### src/rtl/multicycle_ctrl_if.sv
// rtl/multicycle_ctrl_if.sv - control bus between the multicycle main FSM and its datapath
interface multicycle_ctrl_if #(
    parameter int CNT_W = 32
);
    logic [5:0]       i_opcode;
    logic             i_mem_ready;
    logic             o_IRWrite;
    logic             o_PCWrite;
    logic             o_PCWriteCond;
    logic             o_IorD;
    logic             o_MemRead;
    logic             o_MemWrite;
    logic             o_MemtoReg;
    logic             o_RegDst;
    logic             o_RegWrite;
    logic             o_ALUSrcA;
    logic [1:0]       o_ALUSrcB;
    logic [1:0]       o_ALUOp;
    logic [1:0]       o_PCSource;
    logic [3:0]       o_state;
    logic             o_illegal;
    logic [CNT_W-1:0] o_retired;

    // Controller side: consumes opcode/ready, produces strobes and selects
    modport master (
        input  i_opcode, i_mem_ready,
        output o_IRWrite, o_PCWrite, o_PCWriteCond, o_IorD, o_MemRead, o_MemWrite,
               o_MemtoReg, o_RegDst, o_RegWrite, o_ALUSrcA, o_ALUSrcB, o_ALUOp,
               o_PCSource, o_state, o_illegal, o_retired
    );

    // Datapath side: the mirror image of the controller view
    modport slave (
        output i_opcode, i_mem_ready,
        input  o_IRWrite, o_PCWrite, o_PCWriteCond, o_IorD, o_MemRead, o_MemWrite,
               o_MemtoReg, o_RegDst, o_RegWrite, o_ALUSrcA, o_ALUSrcB, o_ALUOp,
               o_PCSource, o_state, o_illegal, o_retired
    );
endinterface

### src/rtl/multicycle_ctrl.sv
// rtl/multicycle_ctrl.sv - Moore main control FSM for the multicycle CPU
module multicycle_ctrl #(
    parameter int MEM_WAIT_EN = 1,
    parameter int CNT_W       = 32
) (
    input  logic                    i_clk,
    input  logic                    i_rst,
    multicycle_ctrl_if.master       bus
);
    localparam logic [5:0] OP_RTYPE = 6'b000000;
    localparam logic [5:0] OP_LW    = 6'b100011;
    localparam logic [5:0] OP_SW    = 6'b101011;
    localparam logic [5:0] OP_BEQ   = 6'b000100;
    localparam logic [5:0] OP_ADDI  = 6'b001000;
    localparam logic [5:0] OP_J     = 6'b000010;

    typedef enum logic [3:0] {
        S_FETCH  = 4'd0,
        S_DECODE = 4'd1,
        S_MEMADR = 4'd2,
        S_MEMRD  = 4'd3,
        S_MEMWB  = 4'd4,
        S_MEMWR  = 4'd5,
        S_EXEC   = 4'd6,
        S_ALUWB  = 4'd7,
        S_BRANCH = 4'd8,
        S_ADDIEX = 4'd9,
        S_ADDIWB = 4'd10,
        S_JUMP   = 4'd11
    } state_t;

    state_t           r_state;
    logic [CNT_W-1:0] r_retired;

    state_t     w_next_state;
    logic       w_retire;
    logic       w_illegal;
    logic       w_ready;
    logic       w_irwrite;
    logic       w_pcwrite;
    logic       w_pcwritecond;
    logic       w_memread;
    logic       w_memwrite;
    logic       w_regwrite;
    logic       w_iord;
    logic       w_memtoreg;
    logic       w_regdst;
    logic       w_alusrca;
    logic [1:0] w_alusrcb;
    logic [1:0] w_aluop;
    logic [1:0] w_pcsource;

    // With waiting disabled the memory is assumed to complete every access in one cycle
    assign w_ready = (MEM_WAIT_EN != 0) ? bus.i_mem_ready : 1'b1;

    // Next-state selection, retire detection and illegal-opcode detection
    always_comb begin
        w_next_state = S_FETCH;
        w_retire     = 1'b0;
        w_illegal    = 1'b0;
        case (r_state)
            S_FETCH:  w_next_state = w_ready ? S_DECODE : S_FETCH;
            S_DECODE: begin
                case (bus.i_opcode)
                    OP_RTYPE:      w_next_state = S_EXEC;
                    OP_LW, OP_SW:  w_next_state = S_MEMADR;
                    OP_BEQ:        w_next_state = S_BRANCH;
                    OP_ADDI:       w_next_state = S_ADDIEX;
                    OP_J:          w_next_state = S_JUMP;
                    default: begin
                        w_next_state = S_FETCH;
                        w_illegal    = 1'b1;
                    end
                endcase
            end
            // Only lw/sw reach MEMADR and the IR still holds the opcode
            S_MEMADR: w_next_state = (bus.i_opcode == OP_SW) ? S_MEMWR : S_MEMRD;
            S_MEMRD:  w_next_state = w_ready ? S_MEMWB : S_MEMRD;
            S_MEMWB:  w_retire = 1'b1;
            S_MEMWR: begin
                w_next_state = w_ready ? S_FETCH : S_MEMWR;
                w_retire     = w_ready;
            end
            S_EXEC:   w_next_state = S_ALUWB;
            S_ALUWB:  w_retire = 1'b1;
            S_BRANCH: w_retire = 1'b1;
            S_ADDIEX: w_next_state = S_ADDIWB;
            S_ADDIWB: w_retire = 1'b1;
            S_JUMP:   w_retire = 1'b1;
            default:  w_next_state = S_FETCH;
        endcase
    end

    // Moore decode of strobes and mux selects from the current state
    always_comb begin
        w_irwrite     = 1'b0;
        w_pcwrite     = 1'b0;
        w_pcwritecond = 1'b0;
        w_memread     = 1'b0;
        w_memwrite    = 1'b0;
        w_regwrite    = 1'b0;
        w_iord        = 1'b0;
        w_memtoreg    = 1'b0;
        w_regdst      = 1'b0;
        w_alusrca     = 1'b0;
        w_alusrcb     = 2'b00;
        w_aluop       = 2'b00;
        w_pcsource    = 2'b00;
        case (r_state)
            S_FETCH: begin
                w_memread = 1'b1;
                w_alusrcb = 2'b01;
                // IR and PC load only on the completing cycle so each fires once per fetch
                w_irwrite = w_ready;
                w_pcwrite = w_ready;
            end
            S_DECODE: w_alusrcb = 2'b11;
            S_MEMADR: begin
                w_alusrca = 1'b1;
                w_alusrcb = 2'b10;
            end
            S_MEMRD: begin
                w_memread = 1'b1;
                w_iord    = 1'b1;
            end
            S_MEMWB: begin
                w_regwrite = 1'b1;
                w_memtoreg = 1'b1;
            end
            S_MEMWR: begin
                w_memwrite = 1'b1;
                w_iord     = 1'b1;
            end
            S_EXEC: begin
                w_alusrca = 1'b1;
                w_aluop   = 2'b10;
            end
            S_ALUWB: begin
                w_regwrite = 1'b1;
                w_regdst   = 1'b1;
            end
            S_BRANCH: begin
                w_alusrca     = 1'b1;
                w_aluop       = 2'b01;
                w_pcwritecond = 1'b1;
                w_pcsource    = 2'b01;
            end
            S_ADDIEX: begin
                w_alusrca = 1'b1;
                w_alusrcb = 2'b10;
            end
            S_ADDIWB: w_regwrite = 1'b1;
            S_JUMP: begin
                w_pcwrite  = 1'b1;
                w_pcsource = 2'b10;
            end
            default: ;
        endcase
    end

    // Strobes are masked by reset combinationally so they drop without waiting for a clock
    assign bus.o_IRWrite     = w_irwrite     & ~i_rst;
    assign bus.o_PCWrite     = w_pcwrite     & ~i_rst;
    assign bus.o_PCWriteCond = w_pcwritecond & ~i_rst;
    assign bus.o_MemRead     = w_memread     & ~i_rst;
    assign bus.o_MemWrite    = w_memwrite    & ~i_rst;
    assign bus.o_RegWrite    = w_regwrite    & ~i_rst;
    assign bus.o_illegal     = w_illegal     & ~i_rst;
    assign bus.o_IorD        = w_iord;
    assign bus.o_MemtoReg    = w_memtoreg;
    assign bus.o_RegDst      = w_regdst;
    assign bus.o_ALUSrcA     = w_alusrca;
    assign bus.o_ALUSrcB     = w_alusrcb;
    assign bus.o_ALUOp       = w_aluop;
    assign bus.o_PCSource    = w_pcsource;
    assign bus.o_state       = r_state;
    assign bus.o_retired     = r_retired;

    // State register and retired-instruction counter (wraps naturally at CNT_W bits)
    always_ff @(posedge i_clk or posedge i_rst) begin
        if (i_rst) begin
            r_state   <= S_FETCH;
            r_retired <= '0;
        end else begin
            r_state <= w_next_state;
            if (w_retire) begin
                r_retired <= r_retired + 1'b1;
            end
        end
    end
endmodule

### src/flat_wrapper.sv
// flat-port wrapper written by rule: the top's interface ports become plain ports
module multicycle_ctrl_flat 
#(
    parameter int MEM_WAIT_EN = 1,
    parameter int CNT_W       = 32
)
  (i_clk, i_rst, bus_i_opcode, bus_i_mem_ready, bus_o_IRWrite, bus_o_PCWrite, bus_o_PCWriteCond, bus_o_IorD, bus_o_MemRead, bus_o_MemWrite, bus_o_MemtoReg, bus_o_RegDst, bus_o_RegWrite, bus_o_ALUSrcA, bus_o_ALUSrcB, bus_o_ALUOp, bus_o_PCSource, bus_o_state, bus_o_illegal, bus_o_retired);
  multicycle_ctrl_if #(.CNT_W(CNT_W)) bus_i ();
  input  logic i_clk;
  input  logic i_rst;
  input wire logic [$bits(bus_i.i_opcode)-1:0] bus_i_opcode;
  input wire logic [$bits(bus_i.i_mem_ready)-1:0] bus_i_mem_ready;
  output wire logic [$bits(bus_i.o_IRWrite)-1:0] bus_o_IRWrite;
  output wire logic [$bits(bus_i.o_PCWrite)-1:0] bus_o_PCWrite;
  output wire logic [$bits(bus_i.o_PCWriteCond)-1:0] bus_o_PCWriteCond;
  output wire logic [$bits(bus_i.o_IorD)-1:0] bus_o_IorD;
  output wire logic [$bits(bus_i.o_MemRead)-1:0] bus_o_MemRead;
  output wire logic [$bits(bus_i.o_MemWrite)-1:0] bus_o_MemWrite;
  output wire logic [$bits(bus_i.o_MemtoReg)-1:0] bus_o_MemtoReg;
  output wire logic [$bits(bus_i.o_RegDst)-1:0] bus_o_RegDst;
  output wire logic [$bits(bus_i.o_RegWrite)-1:0] bus_o_RegWrite;
  output wire logic [$bits(bus_i.o_ALUSrcA)-1:0] bus_o_ALUSrcA;
  output wire logic [$bits(bus_i.o_ALUSrcB)-1:0] bus_o_ALUSrcB;
  output wire logic [$bits(bus_i.o_ALUOp)-1:0] bus_o_ALUOp;
  output wire logic [$bits(bus_i.o_PCSource)-1:0] bus_o_PCSource;
  output wire logic [$bits(bus_i.o_state)-1:0] bus_o_state;
  output wire logic [$bits(bus_i.o_illegal)-1:0] bus_o_illegal;
  output wire logic [$bits(bus_i.o_retired)-1:0] bus_o_retired;
  assign bus_i.i_opcode = bus_i_opcode;
  assign bus_i.i_mem_ready = bus_i_mem_ready;
  assign bus_o_IRWrite = bus_i.o_IRWrite;
  assign bus_o_PCWrite = bus_i.o_PCWrite;
  assign bus_o_PCWriteCond = bus_i.o_PCWriteCond;
  assign bus_o_IorD = bus_i.o_IorD;
  assign bus_o_MemRead = bus_i.o_MemRead;
  assign bus_o_MemWrite = bus_i.o_MemWrite;
  assign bus_o_MemtoReg = bus_i.o_MemtoReg;
  assign bus_o_RegDst = bus_i.o_RegDst;
  assign bus_o_RegWrite = bus_i.o_RegWrite;
  assign bus_o_ALUSrcA = bus_i.o_ALUSrcA;
  assign bus_o_ALUSrcB = bus_i.o_ALUSrcB;
  assign bus_o_ALUOp = bus_i.o_ALUOp;
  assign bus_o_PCSource = bus_i.o_PCSource;
  assign bus_o_state = bus_i.o_state;
  assign bus_o_illegal = bus_i.o_illegal;
  assign bus_o_retired = bus_i.o_retired;
  multicycle_ctrl #(.MEM_WAIT_EN(MEM_WAIT_EN), .CNT_W(CNT_W)) u_core (.i_clk(i_clk), .i_rst(i_rst), .bus(bus_i));
endmodule
### config.mk
export PLATFORM = ihp-sg13g2
export DESIGN_NAME = multicycle_ctrl_flat
export DESIGN_NICKNAME = d
export VERILOG_FILES = /design/src/rtl/multicycle_ctrl_if.sv /design/src/rtl/multicycle_ctrl.sv /design/src/flat_wrapper.sv
export SDC_FILE = /design/constraint.sdc
export NUM_CORES = 1
export LEC_CHECK = 0
export BUFFER_PORTS_ARGS = -buffer_cell sg13g2_buf_2
export CORE_UTILIZATION = 45
export CTS_CLUSTER_SIZE = 7
export DETAILED_ROUTE_END_ITERATION = 16
export HOLD_SLACK_MARGIN = 0.06
export PLACE_DENSITY = 0.71
export SLEW_MARGIN = 10
export SYNTH_ARGS = -nofsm -noshare
export SYNTH_HDL_FRONTEND = slang
export SYNTH_SLANG_ARGS = --single-unit
### constraint.sdc
create_clock -name i_clk -period 3.4 [get_ports i_clk]
set_clock_uncertainty 0.1 [all_clocks]
set_input_delay 0.68 -clock i_clk [delete_from_list [all_inputs] [get_ports i_clk]]
set_output_delay 0.68 -clock i_clk [all_outputs]
set_load 0.05 [all_outputs]
**Word-level counts from Yosys, hierarchy flattened**

Cells that the tools add are included.

- Word-level logic and storage cells: 59
- Bits in writable memories: 0
- Memories: 0
- Bits in latches: 0
- Register bits: 36
- Bits in read-only memories: 0
- Output and inout port bits: 53

- Multiply operators: 0
- $add $sub $neg: 1
- Bitwise gates (word level): 8
- Reduce and logical (&&, ||, !) cells: 10
- Equal/unequal tests: 16
- Order comparisons: 0
- Multiplexer cells: 22
- Div/mod/pow operators: 0
- Shift operators: 0

Operator list:

| operator | count |
|---|---|
| adder 32 x 1 -> 32 bit, second input constant | 1 |
| case mux 4 bit (7 select lines) | 1 |
| case mux 4 bit (5 select lines) | 1 |
| == test 4 x 3 -> 1 bit, second input constant | 4 |
| == test 4 bit, second input constant | 4 |
| == test 6 bit, second input constant | 2 |
| two-way mux 1 bit | 12 |
| two-way mux 3 bit | 3 |
| == test 4 x 2 -> 1 bit, second input constant | 2 |
| case mux 2 bit (2 select lines) | 2 |
| OR reduction 2 bit | 4 |
| bitwise AND 1 bit | 7 |
| == test 6 x 2 -> 1 bit, second input constant | 1 |
| == test 6 x 3 -> 1 bit, second input constant | 1 |
| == test 6 x 4 -> 1 bit, second input constant | 1 |
| logical NOT 6 bit | 1 |
| case mux 2 bit (3 select lines) | 1 |
| OR reduction 6 bit | 1 |
| OR reduction 5 bit | 1 |
| == test 4 x 1 -> 1 bit, second input constant | 1 |
| logical NOT 4 bit | 1 |
| case mux 1 bit (2 select lines) | 2 |
| OR reduction 4 bit | 1 |
| OR reduction 3 bit | 1 |
| NOT 1 bit | 1 |

**Depth between registers and ports, before layout**

Gate-level depths: netlist of the first run.

- Depth in word-level cells: 5
- Gate-level depth with buffers: 8
- Depth with buffers taken out: 5

**Least setup slack after synthesis of the first run**

Ideal clock, no wire load.

- Path type: input to output
- Start point: input i_rst
- End point: output bus_o_MemRead
- Data required time: 2.620 ns
- Slack: 0.955 ns
- Data arrival time: 1.665 ns
- Stages: 2
- Buffers on the path: 0
- Cell sequence: inv_1 and4_1

- Longest elaborated chain between the ends: 2

RTL lines:

| what | RTL line | source |
|---|---|---|
| from (decl) | flat_wrapper.sv:10 | `input logic i_rst;` |
| NOT 1 bit | multicycle_ctrl.sv:165 | `assign bus.o_MemRead = w_memread & ~i_rst;` |
| bitwise AND 1 bit | multicycle_ctrl.sv:165 |  |
| to (decl) | flat_wrapper.sv:17 | `output wire logic [$bits(bus_i.o_MemRead)-1:0] bus_o_MemRead;` |

Every way passes these cells.

**Final worst setup path of the first run**

- Start point: register u_core.r_state[3], in the netlist u_core.bus.o_state[3]
- End point: output bus_o_PCWrite

- Longest elaborated chain between the ends: 3
- Elaborated cells on any way between the ends: 4
- Classes of those cells: eq/ne (1); mux (1); bitwise (1); reduce/logical (1)

RTL lines:

| what | RTL line | source |
|---|---|---|
| from (decl) | multicycle_ctrl.sv:32 | `state_t r_state;` |
| from (signal assigned) | multicycle_ctrl.sv:185 | `r_state <= w_next_state;` |
| == test 4 bit / logical NOT 4 bit (equally long branches) | multicycle_ctrl.sv:109 | `case (r_state)` |
| case mux 1 bit (2 select lines) * | multicycle_ctrl.sv:109 |  |
| bitwise AND 1 bit * | multicycle_ctrl.sv:163 | `assign bus.o_PCWrite = w_pcwrite & ~i_rst;` |
| to (decl) | flat_wrapper.sv:14 | `output wire logic [$bits(bus_i.o_PCWrite)-1:0] bus_o_PCWrite;` |

Every way passes the cells marked *; elsewhere a longest branch is shown, timed or not.

==> metrics list, run 1 <==
* Number of diodes added for antenna fixing: 0
- The number of antenna violations at the first check in global routing was 0.
- The analysis attributes to net switching a power of 0.000456 W.
* Syn nets: 211
* Type of element launching the critical path: register
* Library cell occupying the most area in the post-synthesis netlist: dfrbpq_1
* Most frequent cells in the layout: buf_2 (61), dfrbpq_1 (36), xnor2_1 (29)
- YS warnings: 1
- The final layout contains 287 nets.
- In this run the worst path has a maximum fanout of 8.
* Top flip-flop cell by instance count after synthesis: dfrbpq_1
* CTS tree: done
- Wire length of the first global-routing pass: 10.8 mm
* Yosys top cell area share: 0.494
* Maximum Capacitance Violations: 0
* Setup slack after layout: 1.24 ns
- Area growth, synth to finish: 18.3%
* Clock latency on the worst-skew pair: 0.23 ns
* Die Span X: 124 µm
* Measured slew at the worst slew-check pin: 0.276 ns
- Flops & latches, synth: 36
* Total wirelength of the detailed-routed design: 6.90 mm
* Share of the clock period used by the worst path after layout: 0.635
- Sw Share: 0.343
- Data arrives at the worst endpoint at 1.38 ns.
- Internal power comes to 0.000872 W.
- Total die area: 15400 µm²
- The worst setup path is captured at an output pin.
- Area of the core: 7720 µm²
* RSZ-0062 raised after global routing: no
* H-tree level count: 3
- Number of buffers between clock root and the deepest sink: 2
- For this design, the sink count on the clock tree is 36.
- The library cell used most frequently in the layout, excluding fill and tap cells, is buf_2.
- The via count of the first global-routing pass came to 1636.
* Worst setup slack before clock tree synthesis: 1.30 ns
* Seq/Total Area, Yosys: 0.494
- Hold repair after CTS inserted 0 buffers.
* Leading post-synthesis cells by cell area: dfrbpq_1 (49%), xnor2_1 (12%), nand4_1 (5.2%)
- In the routed design, unresolved DRC markers number 0.
- On the worst path, the slowest cell contributes a delay of 0.25 ns.
* Tap Count: 0
- Number of ports placed on the die boundary: 62
* Run status: complete, no violations
- Number of instances in the synthesized netlist: 202
- For this configuration, the core starts out at a cell density of 0.463.
- The root buffer cell chosen for the clock tree is buf_4.
* Slowest cell on the critical path: nor3_1
- Derived from the worst setup path, the maximum achievable clock frequency is 0.463 GHz.
* Hold Path Class: register to register
- HPWL after detailed placement: 5.40 mm
* Total Routing Usage GR: 0.0632
* CTS resizes: 0
- For the worst flop-to-flop path, the logic depth is 8.
- Clock-pin slew was measured on the worst setup and hold paths at 0.04 ns.
- In this run the static leakage power is 238 nW.
- Counting the fill cells in the layout gives 441.
- Cell area after technology mapping: 3570 µm²
* Sequential power share: 0.510
- Final Slew Violations: 0
- Final Hold Violating Endpoints: 0
* Critical Path RT: 2.62 ns
- For this run, the detailed router's first-pass iteration total came to 4.
- The routed layout has 1616 vias.
- Of the cells placed in the final design, the portion with a size suffix greater than 1 is 0.268.
* Number of I/O port buffers: 61
- The number of max-fanout violations in the final report came to 0.
- IR analysis of the VDD net gives a maximum drop of 0.00662 V.
- Post-detailed-route wirelength per cell: 24.6 µm
* Worst Hold Path Cells: 1
- Routability congestion estimate from global placement: 0.506
- Kind of critical path: register to output pin
- Measured against its own limit, the worst slew margin works out to 0.890.
- Entering global routing, the biggest net connects 9 pins.
* Min Tclk post-route: 2.16 ns
- The critical path goes through buf_1 -> nor3_1 -> nand3_1 -> o21ai_1 -> and2_1 -> buf_2.
- Flop2flop setup slack: 1.49 ns
- DRT antenna net count: 0
- Of the total power, combinational logic draws 0.341.
- Each instance of the synthesized netlist takes up on average 17.7 µm².
* Die span in y: 124 µm
- Adding up every negative setup slack in the final design gives 0 ns.
- Post-CTS Setup Inserts: 0
- After synthesis, the netlist uses 29 different library cells.
* Number of CTS-inserted buffers: 9
- Total power divided by cell area: 314 nW/µm²
* Part of the power in the clock network: 0.149
- # setup viols final: 0
- Dividing the detail-routed via count by the number of cells gives 5.77.
- Initial drt markers: 91
* Count of standard-cell rows: 23
- For this run the aggregate overflow at the end of global routing stands at 0.
kinds of logic (layout without fill, tap and decap cells):
group	count (synthesis)	in the layout	share of synthesized area
AO/OA/AOI/OAI	14	14	0.0381
AND/OR/NAND/NOR	102	102	0.272
XOR/XNOR	34	34	0.138
multiplexers	2	2	0.0102
flip-flops	36	36	0.494
buffers and inverters	14	92	0.0478
metal layers:
layer   share of wire  global-route usage  wire [µm]
Metal2           0.58               0.174       3970
Metal5              0                   0          0
Metal3           0.41              0.0899       2820
Metal4          0.014                   0         98
Yosys cell counts, drive strengths merged (5+ instances only):
master,n
and4,7
nor3,9
dfrbpq,36
and2,6
xor2,5
nand4,17
xnor2,29
nand2,15
o21ai,8
nand3,16
buf,8
nor2,19
inv,6
final timing paths:
check | start | endpoint
max in group asynchronous | i_rst | u_core.bus.o_retired[21]
max reg2reg | u_core.bus.o_state[1] | u_core.bus.o_retired[10]
min | u_core.bus.o_retired[31] | u_core.bus.o_retired[31]
min in group asynchronous | i_rst | u_core.bus.o_state[1]
max | u_core.bus.o_state[3] | bus_o_PCWrite
min reg2reg | u_core.bus.o_retired[31] | u_core.bus.o_retired[31]
worst max-delay path, delay by kind of cell (launching register included):
kind / cells / cell delay, ns
simple gates: 3 / 0.53
buf+inv: 2 / 0.31
compound gates: 1 / 0.07
flops: 1 / 0.23
cell type report:
cell class                 count  area, µm²  share of cell area
sequential                    36       1760               0.417
inverter                       6       32.7             0.00773
clock buffer                   9        131              0.0309
timing repair buffer          73        640               0.152
multi-input combinational    152       1640               0.387
clock inverter                 4       21.8             0.00515
flip-flops by register name, summed over array words and instances (netlist names):
register	count
u_core.bus.o_retired	32
u_core.bus.o_state	4
power by group through the flow:
stage               registers, W  clock network [W]  logic, W
floorplan               0.000746                  0  0.000301
global placement        0.000683                  0  0.000452
detailed placement      0.000684                  0  0.000453
CTS                     0.000677           0.000207  0.000454
global route            0.000682           0.000219  0.000482
finish                  0.000677           0.000198  0.000453
stage by stage:
| stage | hold slack (ns) | cell area, µm² | total power [W] | utilization | instances |
|---|---|---|---|---|---|
| finish | 0.181 | 4230 | 0.00133 | 0.547 | 280 |
| global route | 0.201 | 4230 | 0.00138 | 0.547 | 280 |
| CTS | 0.187 | 4230 | 0.00134 | 0.547 | 280 |
| detailed placement | 0.173 | 4070 | 0.00114 | 0.528 | 267 |
| global placement | 0.171 | 4070 | 0.00113 | 0.528 | 267 |
| floorplan | 0.310 | 3570 | 0.00105 | - | 202 |
Power figures use the tool's default switching activity.
==> inputs of run 2 (changes only) <==
ABC_AREA = 1   (was unset)
PLACE_DENSITY = 0.72   (was 0.71)
clock period = 2 ns   (was 3.4 ns; I/O delays follow)
==> run 2 against run 1 <==
- clock-buffer cell count grew 3
- highest routed layer unchanged
- cell count grew 15%
- worst hold slack gained 0.018 ns
- design area grew 0.64%
- sequential share of layout area shrank 0.097 points
- clock power grew 81%
- global-route usage shrank 0.068 points
- routed wire length shrank 6.4%
- core utilization grew 4.5 points
==> metrics list, run 2 <==
- The run finished with clean final reports.
- Cell leakage power: 203 nW
* Leading post-synthesis cells by cell area: dfrbpq_1 (52%), nor2_1 (9.0%), inv_1 (6.3%)
* Maximum fanout count along the critical path: 5
- Cell area after technology mapping: 3390 µm²
- Slowest stage delay, CP: 0.23 ns
- Via density per instance: 5.10
* Mean Syn Cell Area: 14.8 µm²
* List of most frequent post-synthesis cells: nor2_1 (42), inv_1 (39), dfrbpq_1 (36)
- Measured along the y axis, the die boundary spans 122 µm.
- The number of antenna violations at the first check in global routing came to 0.
- Library cell occupying the most area in the post-synthesis netlist: dfrbpq_1
- Top cell by count, worst path: nand3_1
- VDD sags by at most 0.00440 V.
- After detailed routing, the number of remaining DRC violations is 0.
* P_sw: 0.000659 W
* Global route total overflow: 0
- Maximum Capacitance Violations: 0
- The tightest min-delay check is of the register to register type.
* Type of element launching the critical path: register
* Kind of critical path: register to register
* Setup slack after layout: 0.160 ns
- Post-layout net count: 325
* Tap Count: 0
- The register with the most flip-flops in the layout has 32 of them.
- Counting the buffers created by CTS gives 9.
* Final Slew Violations: 0
- The slowest stage of the critical path belongs to the cell dfrbpq_1.
- Hold buffer count at CTS: 0
* Total die area: 14800 µm²
* Seq/Total Area, Yosys: 0.521
* Number of iterations in the first detailed-routing pass: 4
- Worst Hold Margin: 0.199 ns
- Synthesis instantiated 23 different standard cells from the library.
* Data arrival time of the worst path: 1.84 ns
- After detailed routing, the total wire length is 6.45 mm.
- Most frequent standard cell in the layout excluding fill and tap cells: buf_2
- Traced cell by cell, the critical path runs through nand2_2 -> nor2_1 -> nand3_1 -> nor2b_2 -> nand3_1 -> nor3_2 -> nand4_1 -> nor3_2 -> buf_1 -> nand3_1 -> a21oi_1.
- The share of total power dissipated in combinational logic is 0.290.
- Number of diodes added for antenna fixing: 0
- For this run, the number of Yosys warnings is 1.
* Final Hold Violating Endpoints: 0
* Number of max-fanout violations in the final report: 0
- Pin count of the biggest net entering global routing: 9
* CTS tree: done
- Sw Share: 0.319
- Across every metal layer, demand over resource in global routing totals 0.0625.
- Most frequent cells in the layout: buf_2 (62), inv_1 (42), nor2_1 (38)
- In the synthesized netlist, the number of instances is 229.
- Total power divided by cell area: 485 nW/µm²
- The die is 122 µm wide.
* Wire length of the first global-routing pass: 10.4 mm
- Clk pin slew, worst setup/hold paths: 0.04 ns
- Sequential power share: 0.537
- Min Tclk post-route: 1.84 ns
- Measured slew at the worst slew-check pin: 0.230 ns
- Setup violations remaining at the end of the flow were counted as 0.
- Yosys top cell area share: 0.521
* Share of the clock period used by the worst path after layout: 0.920
- Top flip-flop cell by instance count after synthesis: dfrbpq_1
* Vias in the first global route: 1687
- HPWL after detailed placement: 5.05 mm
* Maximum clock frequency: 0.544 GHz
- The congestion estimate from routability-driven global placement came to 0.537.
- Worst setup slack before clock tree synthesis: 0.0354 ns
- Count of standard-cell rows: 22
- The tree is rooted in a buf_4.
- The number of nets in the synthesized netlist is 238.
- H-tree level count: 3
- The most common cell in the synthesized netlist is nor2_1.
- Area growth, synth to finish: 25.5%
- During I/O placement, the number of pins put on the boundary was 62.
* Flops & latches, synth: 36
- Total number of clock tree sinks: 36
- Of the cells placed in the final design, the portion with a size suffix greater than 1 is 0.287.
- Cell type group with the largest total delay on the critical path: simple AND/OR/NAND/NOR gates
* DRT antenna net count: 0
* Via count: 1638
* Part of the power in the clock network: 0.174
* Element type at the critical path end: register
* Number of buffers between clock root and the deepest sink: 2
* Clock latency on the worst-skew pair: 0.22 ns
* Cell Int Power: 0.00141 W
- In this run the tool buffered the top-level ports with 61 buffer cells.
- The worst pin sits at a relative slew slack of 0.908.
- Initial drt markers: 86
* Count of buffer and inverter cells on the critical path: 1
- Starting density of the core: 0.471
* Post-detailed-route wirelength per cell: 20.1 µm
- After floorplanning, the core was sized to cover 7190 µm².
* Critical Path RT: 2.00 ns
-- run 2: power groups by stage --
| stage | clock network [W] | logic (W) | registers (W) |
|---|---|---|---|
| 3_5_place_dp | 0 | 0.000603 | 0.00112 |
| 2_1_floorplan | 0 | 0.000315 | 0.00123 |
| 6_report | 0.000359 | 0.000598 | 0.00111 |
| 3_3_place_gp | 0 | 0.000600 | 0.00112 |
| 4_1_cts | 0.000367 | 0.000604 | 0.00111 |
| 5_1_grt | 0.000403 | 0.000645 | 0.00111 |
-- run 2: final cells by class --
type | count | area, µm²
repair buffers | 77 | 671
multi-input cells | 150 | 1400
clock inverters | 4 | 21.8
clock buffers | 12 | 152
flip-flops and latches | 36 | 1770
inverters | 42 | 240
fillers | 416 | 2930
-- run 2: path summary, 6_finish.rpt --
check	start	slack, ns	endpoint	depth (start not counted)
worst max-delay path	u_core.bus.o_retired[0]	0.16	u_core.bus.o_retired[28]	11
worst min-delay path	u_core.bus.o_retired[23]	0.20	u_core.bus.o_retired[23]	2
worst max register to register	u_core.bus.o_retired[0]	0.16	u_core.bus.o_retired[28]	11
worst min register to register	u_core.bus.o_retired[23]	0.20	u_core.bus.o_retired[23]	2
max in group asynchronous	i_rst	0.67	u_core.bus.o_retired[10]	5
min in group asynchronous	i_rst	0.58	u_core.bus.o_retired[27]	3
-- run 2: logic make-up (layout without fill, tap and decap cells) --
family                    Yosys count  in the layout  synth area share
xor gates and xnor gates           17             17            0.0728
buffers and inverters              43            135            0.0723
DFF                                36             36             0.521
AOI/OAI and AO/OA                  21             21            0.0578
and+or+nand+nor                   112            112             0.276
-- run 2: per-layer routing --
metal	GRT usage	wire length, µm	vias up
Metal4	0	51	0
Metal2	0.159	3730	699
Metal1	-	-	927
Metal3	0.0984	2680	12
Metal5	0	0	-
-- run 2: worst reg2reg max path: stages, from the launching register on --
cell	delay [ns]
dfrbpq_1	0.23
nand2_2	0.08
nor2_1	0.07
nand3_1	0.14
nor2b_2	0.10
nand3_1	0.16
nor3_2	0.19
nand4_1	0.19
nor3_2	0.18
buf_1	0.12
nand3_1	0.08
a21oi_1	0.08
-- run 2: repair_timing --
action                     CTS  global route
setup endpoints to repair    0             9
gates resized for setup      0             1
setup buffers                0             9
-- run 2: through the flow --
stage / utilization / cell area, µm² / setup TNS (ns) / power [W] / cells
after detailed placement: 0.558 / 4010 / 0 / 0.00172 / 296
after CTS: 0.582 / 4180 / 0 / 0.00208 / 312
final: 0.592 / 4250 / 0 / 0.00206 / 321
after global placement: 0.558 / 4010 / 0 / 0.00172 / 296
after floorplan: - / 3410 / 0 / 0.00155 / 229
after global routing: 0.592 / 4250 / -0.0740 / 0.00216 / 321
==> inputs of run 3 (changes only) <==
CELL_PAD_IN_SITES_DETAIL_PLACEMENT = 2   (was unset)
CELL_PAD_IN_SITES_GLOBAL_PLACEMENT = 2   (was unset)
CORE_UTILIZATION = 32   (was 45)
PLACE_DENSITY = 0.91   (was 0.72)
==> run 3 against run 2 <==
- sequential power hardly changed
- sequential cell count unchanged
- non-clock buffer count fell by 7
- cell count decreased by 2.2%
- die area grew 28%
- register-to-register slack better by 0.02 ns
- clock power barely moved
- total power rose by 0.48%
- setup slack gained 0.018 ns
- sequential share of layout area is 0.39 points higher
- maximum frequency up 1.0%
- critical path type unchanged
- critical endpoint is now u_core.bus.o_retired[25]
==> metrics list, run 3 (same netlist as run 2, synthesis figures left out) <==
- Pin count of the biggest net entering global routing: 9
- Buffers added to address setup during post-CTS repair amount to 0.
* Most frequent standard cell in the layout excluding fill and tap cells: buf_2
* HPWL after detailed placement: 6.36 mm
- The number of hold violations in the final report was 0.
- Initial drt markers: 83
- For this run, the top clock speed supported by timing is 0.549 GHz.
* Worst-case vdd ir drop: 0.00591 V
- From synthesis to final layout, the design area changed by 24.4%.
- Worst Hold Margin: 0.199 ns
* Total number of clock tree sinks: 36
- DRC violations left: 0
- The worst path in the final design needs a cycle of 1.82 ns, including I/O delays and setup.
* Hold Path Class: register to register
* Vias in the first global route: 1895
- Via density per instance: 5.34
* # setup viols final: 0
* CTS resizes: 0
- Share of cells above drive strength 1: 0.290
* Run status: complete, no violations
- Final design instance area without fill: 4210 µm²
- Worst slew slack as a fraction of its limit: 0.914
- Number of max-fanout violations in the final report: 0
- Data arrives at the worst endpoint at 1.82 ns.
- Maximum Capacitance Violations: 0
- Sequential cell area: 1770 µm²
* Wire length of the first global-routing pass: 12.7 mm
* Number of CTS-inserted buffers: 9
* Cell at the root of the clock tree: buf_4
- The detail route stage leaves a number of antenna-violating nets equal to 0.
- The die is 138 µm tall.
- After clock tree synthesis, the flow added hold-fix buffers numbering 0.
- Tap Count: 0
* Total Routing Usage GR: 0.0604
- The layout has 721 filler cells.
- After clock tree synthesis, the clock-pin slew on the worst setup and hold paths is 0.04 ns.
* Number of diodes added for antenna fixing: 0
- At the later pin of the worst-skew pair, clock insertion delay measures 0.23 ns.
- Kind of critical path: register to register
* Maximum fanout count along the critical path: 5
- Number of buffers between clock root and the deepest sink: 2
* Metal2 Wirelength: 4.44 mm
- Post-layout net count: 318
* R2r worst-path depth: 11
- For this run the aggregate overflow at the end of global routing stands at 0.
- In this run the static leakage power is 370 nW.
- Number of I/O port buffers: 61
* Count of standard-cell rows: 26
* Routability congestion estimate from global placement: 0.507
- Starting density of the core: 0.337
- Element type at the critical path end: register
* Cell area reported after detailed placement: 4020 µm²
- At the pin with the least slew margin, the transition time is 0.216 ns.
* Detail Route Metal4 WL: 113 µm
- In this run the count of I/O pins placed on the die edge is 62.
- Highest metal layer with signal wires: Metal4
- In this run the number of H-tree levels came out at 3.
* Area of the core: 10000 µm²
- Power comes to 0.00207 W.
* Post-Route Setup TNS: 0 ns
- Area taken by multi-input logic gates: 1390 µm²
* Worst Hold Path Cells: 1
- Type of element launching the critical path: register
- The die covers 19000 µm².
* Total power divided by cell area: 492 nW/µm²
- The die is 138 µm wide.
- Metal3 wire length: 3.28 mm
- The first detailed-routing pass took 4 iterations.
- The register with the most flip-flops in the layout has 32 of them.
- The routed design has 7.83 mm of wire.
- Via count: 1676
- Share of the clock period used by the worst path after layout: 0.911
- Post-detailed-route wirelength per cell: 24.9 µm
- The number of antenna violations at the first check in global routing came to 0.
- Critical Path RT: 2.00 ns
- For this run, the share of the core covered by cells in the final layout is 0.419.
- Final Slew Violations: 0
- TritonCTS built the clock tree.
- In the layout the commonest cells are buf_2 (61), inv_1 (42), nor2_1 (38).
-- run 3: critical path, cell delays in order (launching register included) --
cell	delay, ns
dfrbpq_1	0.24
nand2_1	0.07
nor2_1	0.06
nand3_1	0.10
nor2b_1	0.14
nand3_1	0.22
nor3_2	0.13
nand4_1	0.19
buf_1	0.13
nor2_1	0.14
a21oi_1	0.11
nor2_1	0.06
-- run 3: area by class of cell --
cell class	instances	share of cell area
multi-input cells	150	0.331
flip-flops and latches	36	0.420
clock inverters	4	0.00517
inverters	42	0.0568
repair buffers	70	0.151
clock buffers	12	0.0362
-- run 3: worst paths after layout --
path | startpoint | endpoint | slack, ns
min | u_core.bus.o_retired[12] | u_core.bus.o_retired[12] | 0.20
min in group asynchronous | i_rst | u_core.bus.o_state[0] | 0.39
max | u_core.bus.o_retired[6] | u_core.bus.o_retired[25] | 0.18
min reg2reg | u_core.bus.o_retired[12] | u_core.bus.o_retired[12] | 0.20
max in group asynchronous | i_rst | u_core.bus.o_retired[16] | 0.63
max reg2reg | u_core.bus.o_retired[6] | u_core.bus.o_retired[25] | 0.18
-- run 3: through the flow --
step | std cells | setup WS [ns]
finish | 314 | 0.178
global route | 314 | -0.0269
CTS | 313 | 0.0632
detailed placement | 297 | 0.0763
global placement | 297 | 0.152
floorplan | 229 | 0.00499
-- run 3: metal layers --
metal | track usage | up-vias
Metal3 | 0.0898 | 27
Metal2 | 0.161 | 737
Metal4 | 0 | 0
Metal1 | - | 912
Metal5 | 0 | -
-- run 3: power breakdown --
group	switching (W)	internal (W)
combinational	0.000445	0.000162
clock	0.000172	0.000187
sequential	0.0000522	0.00106
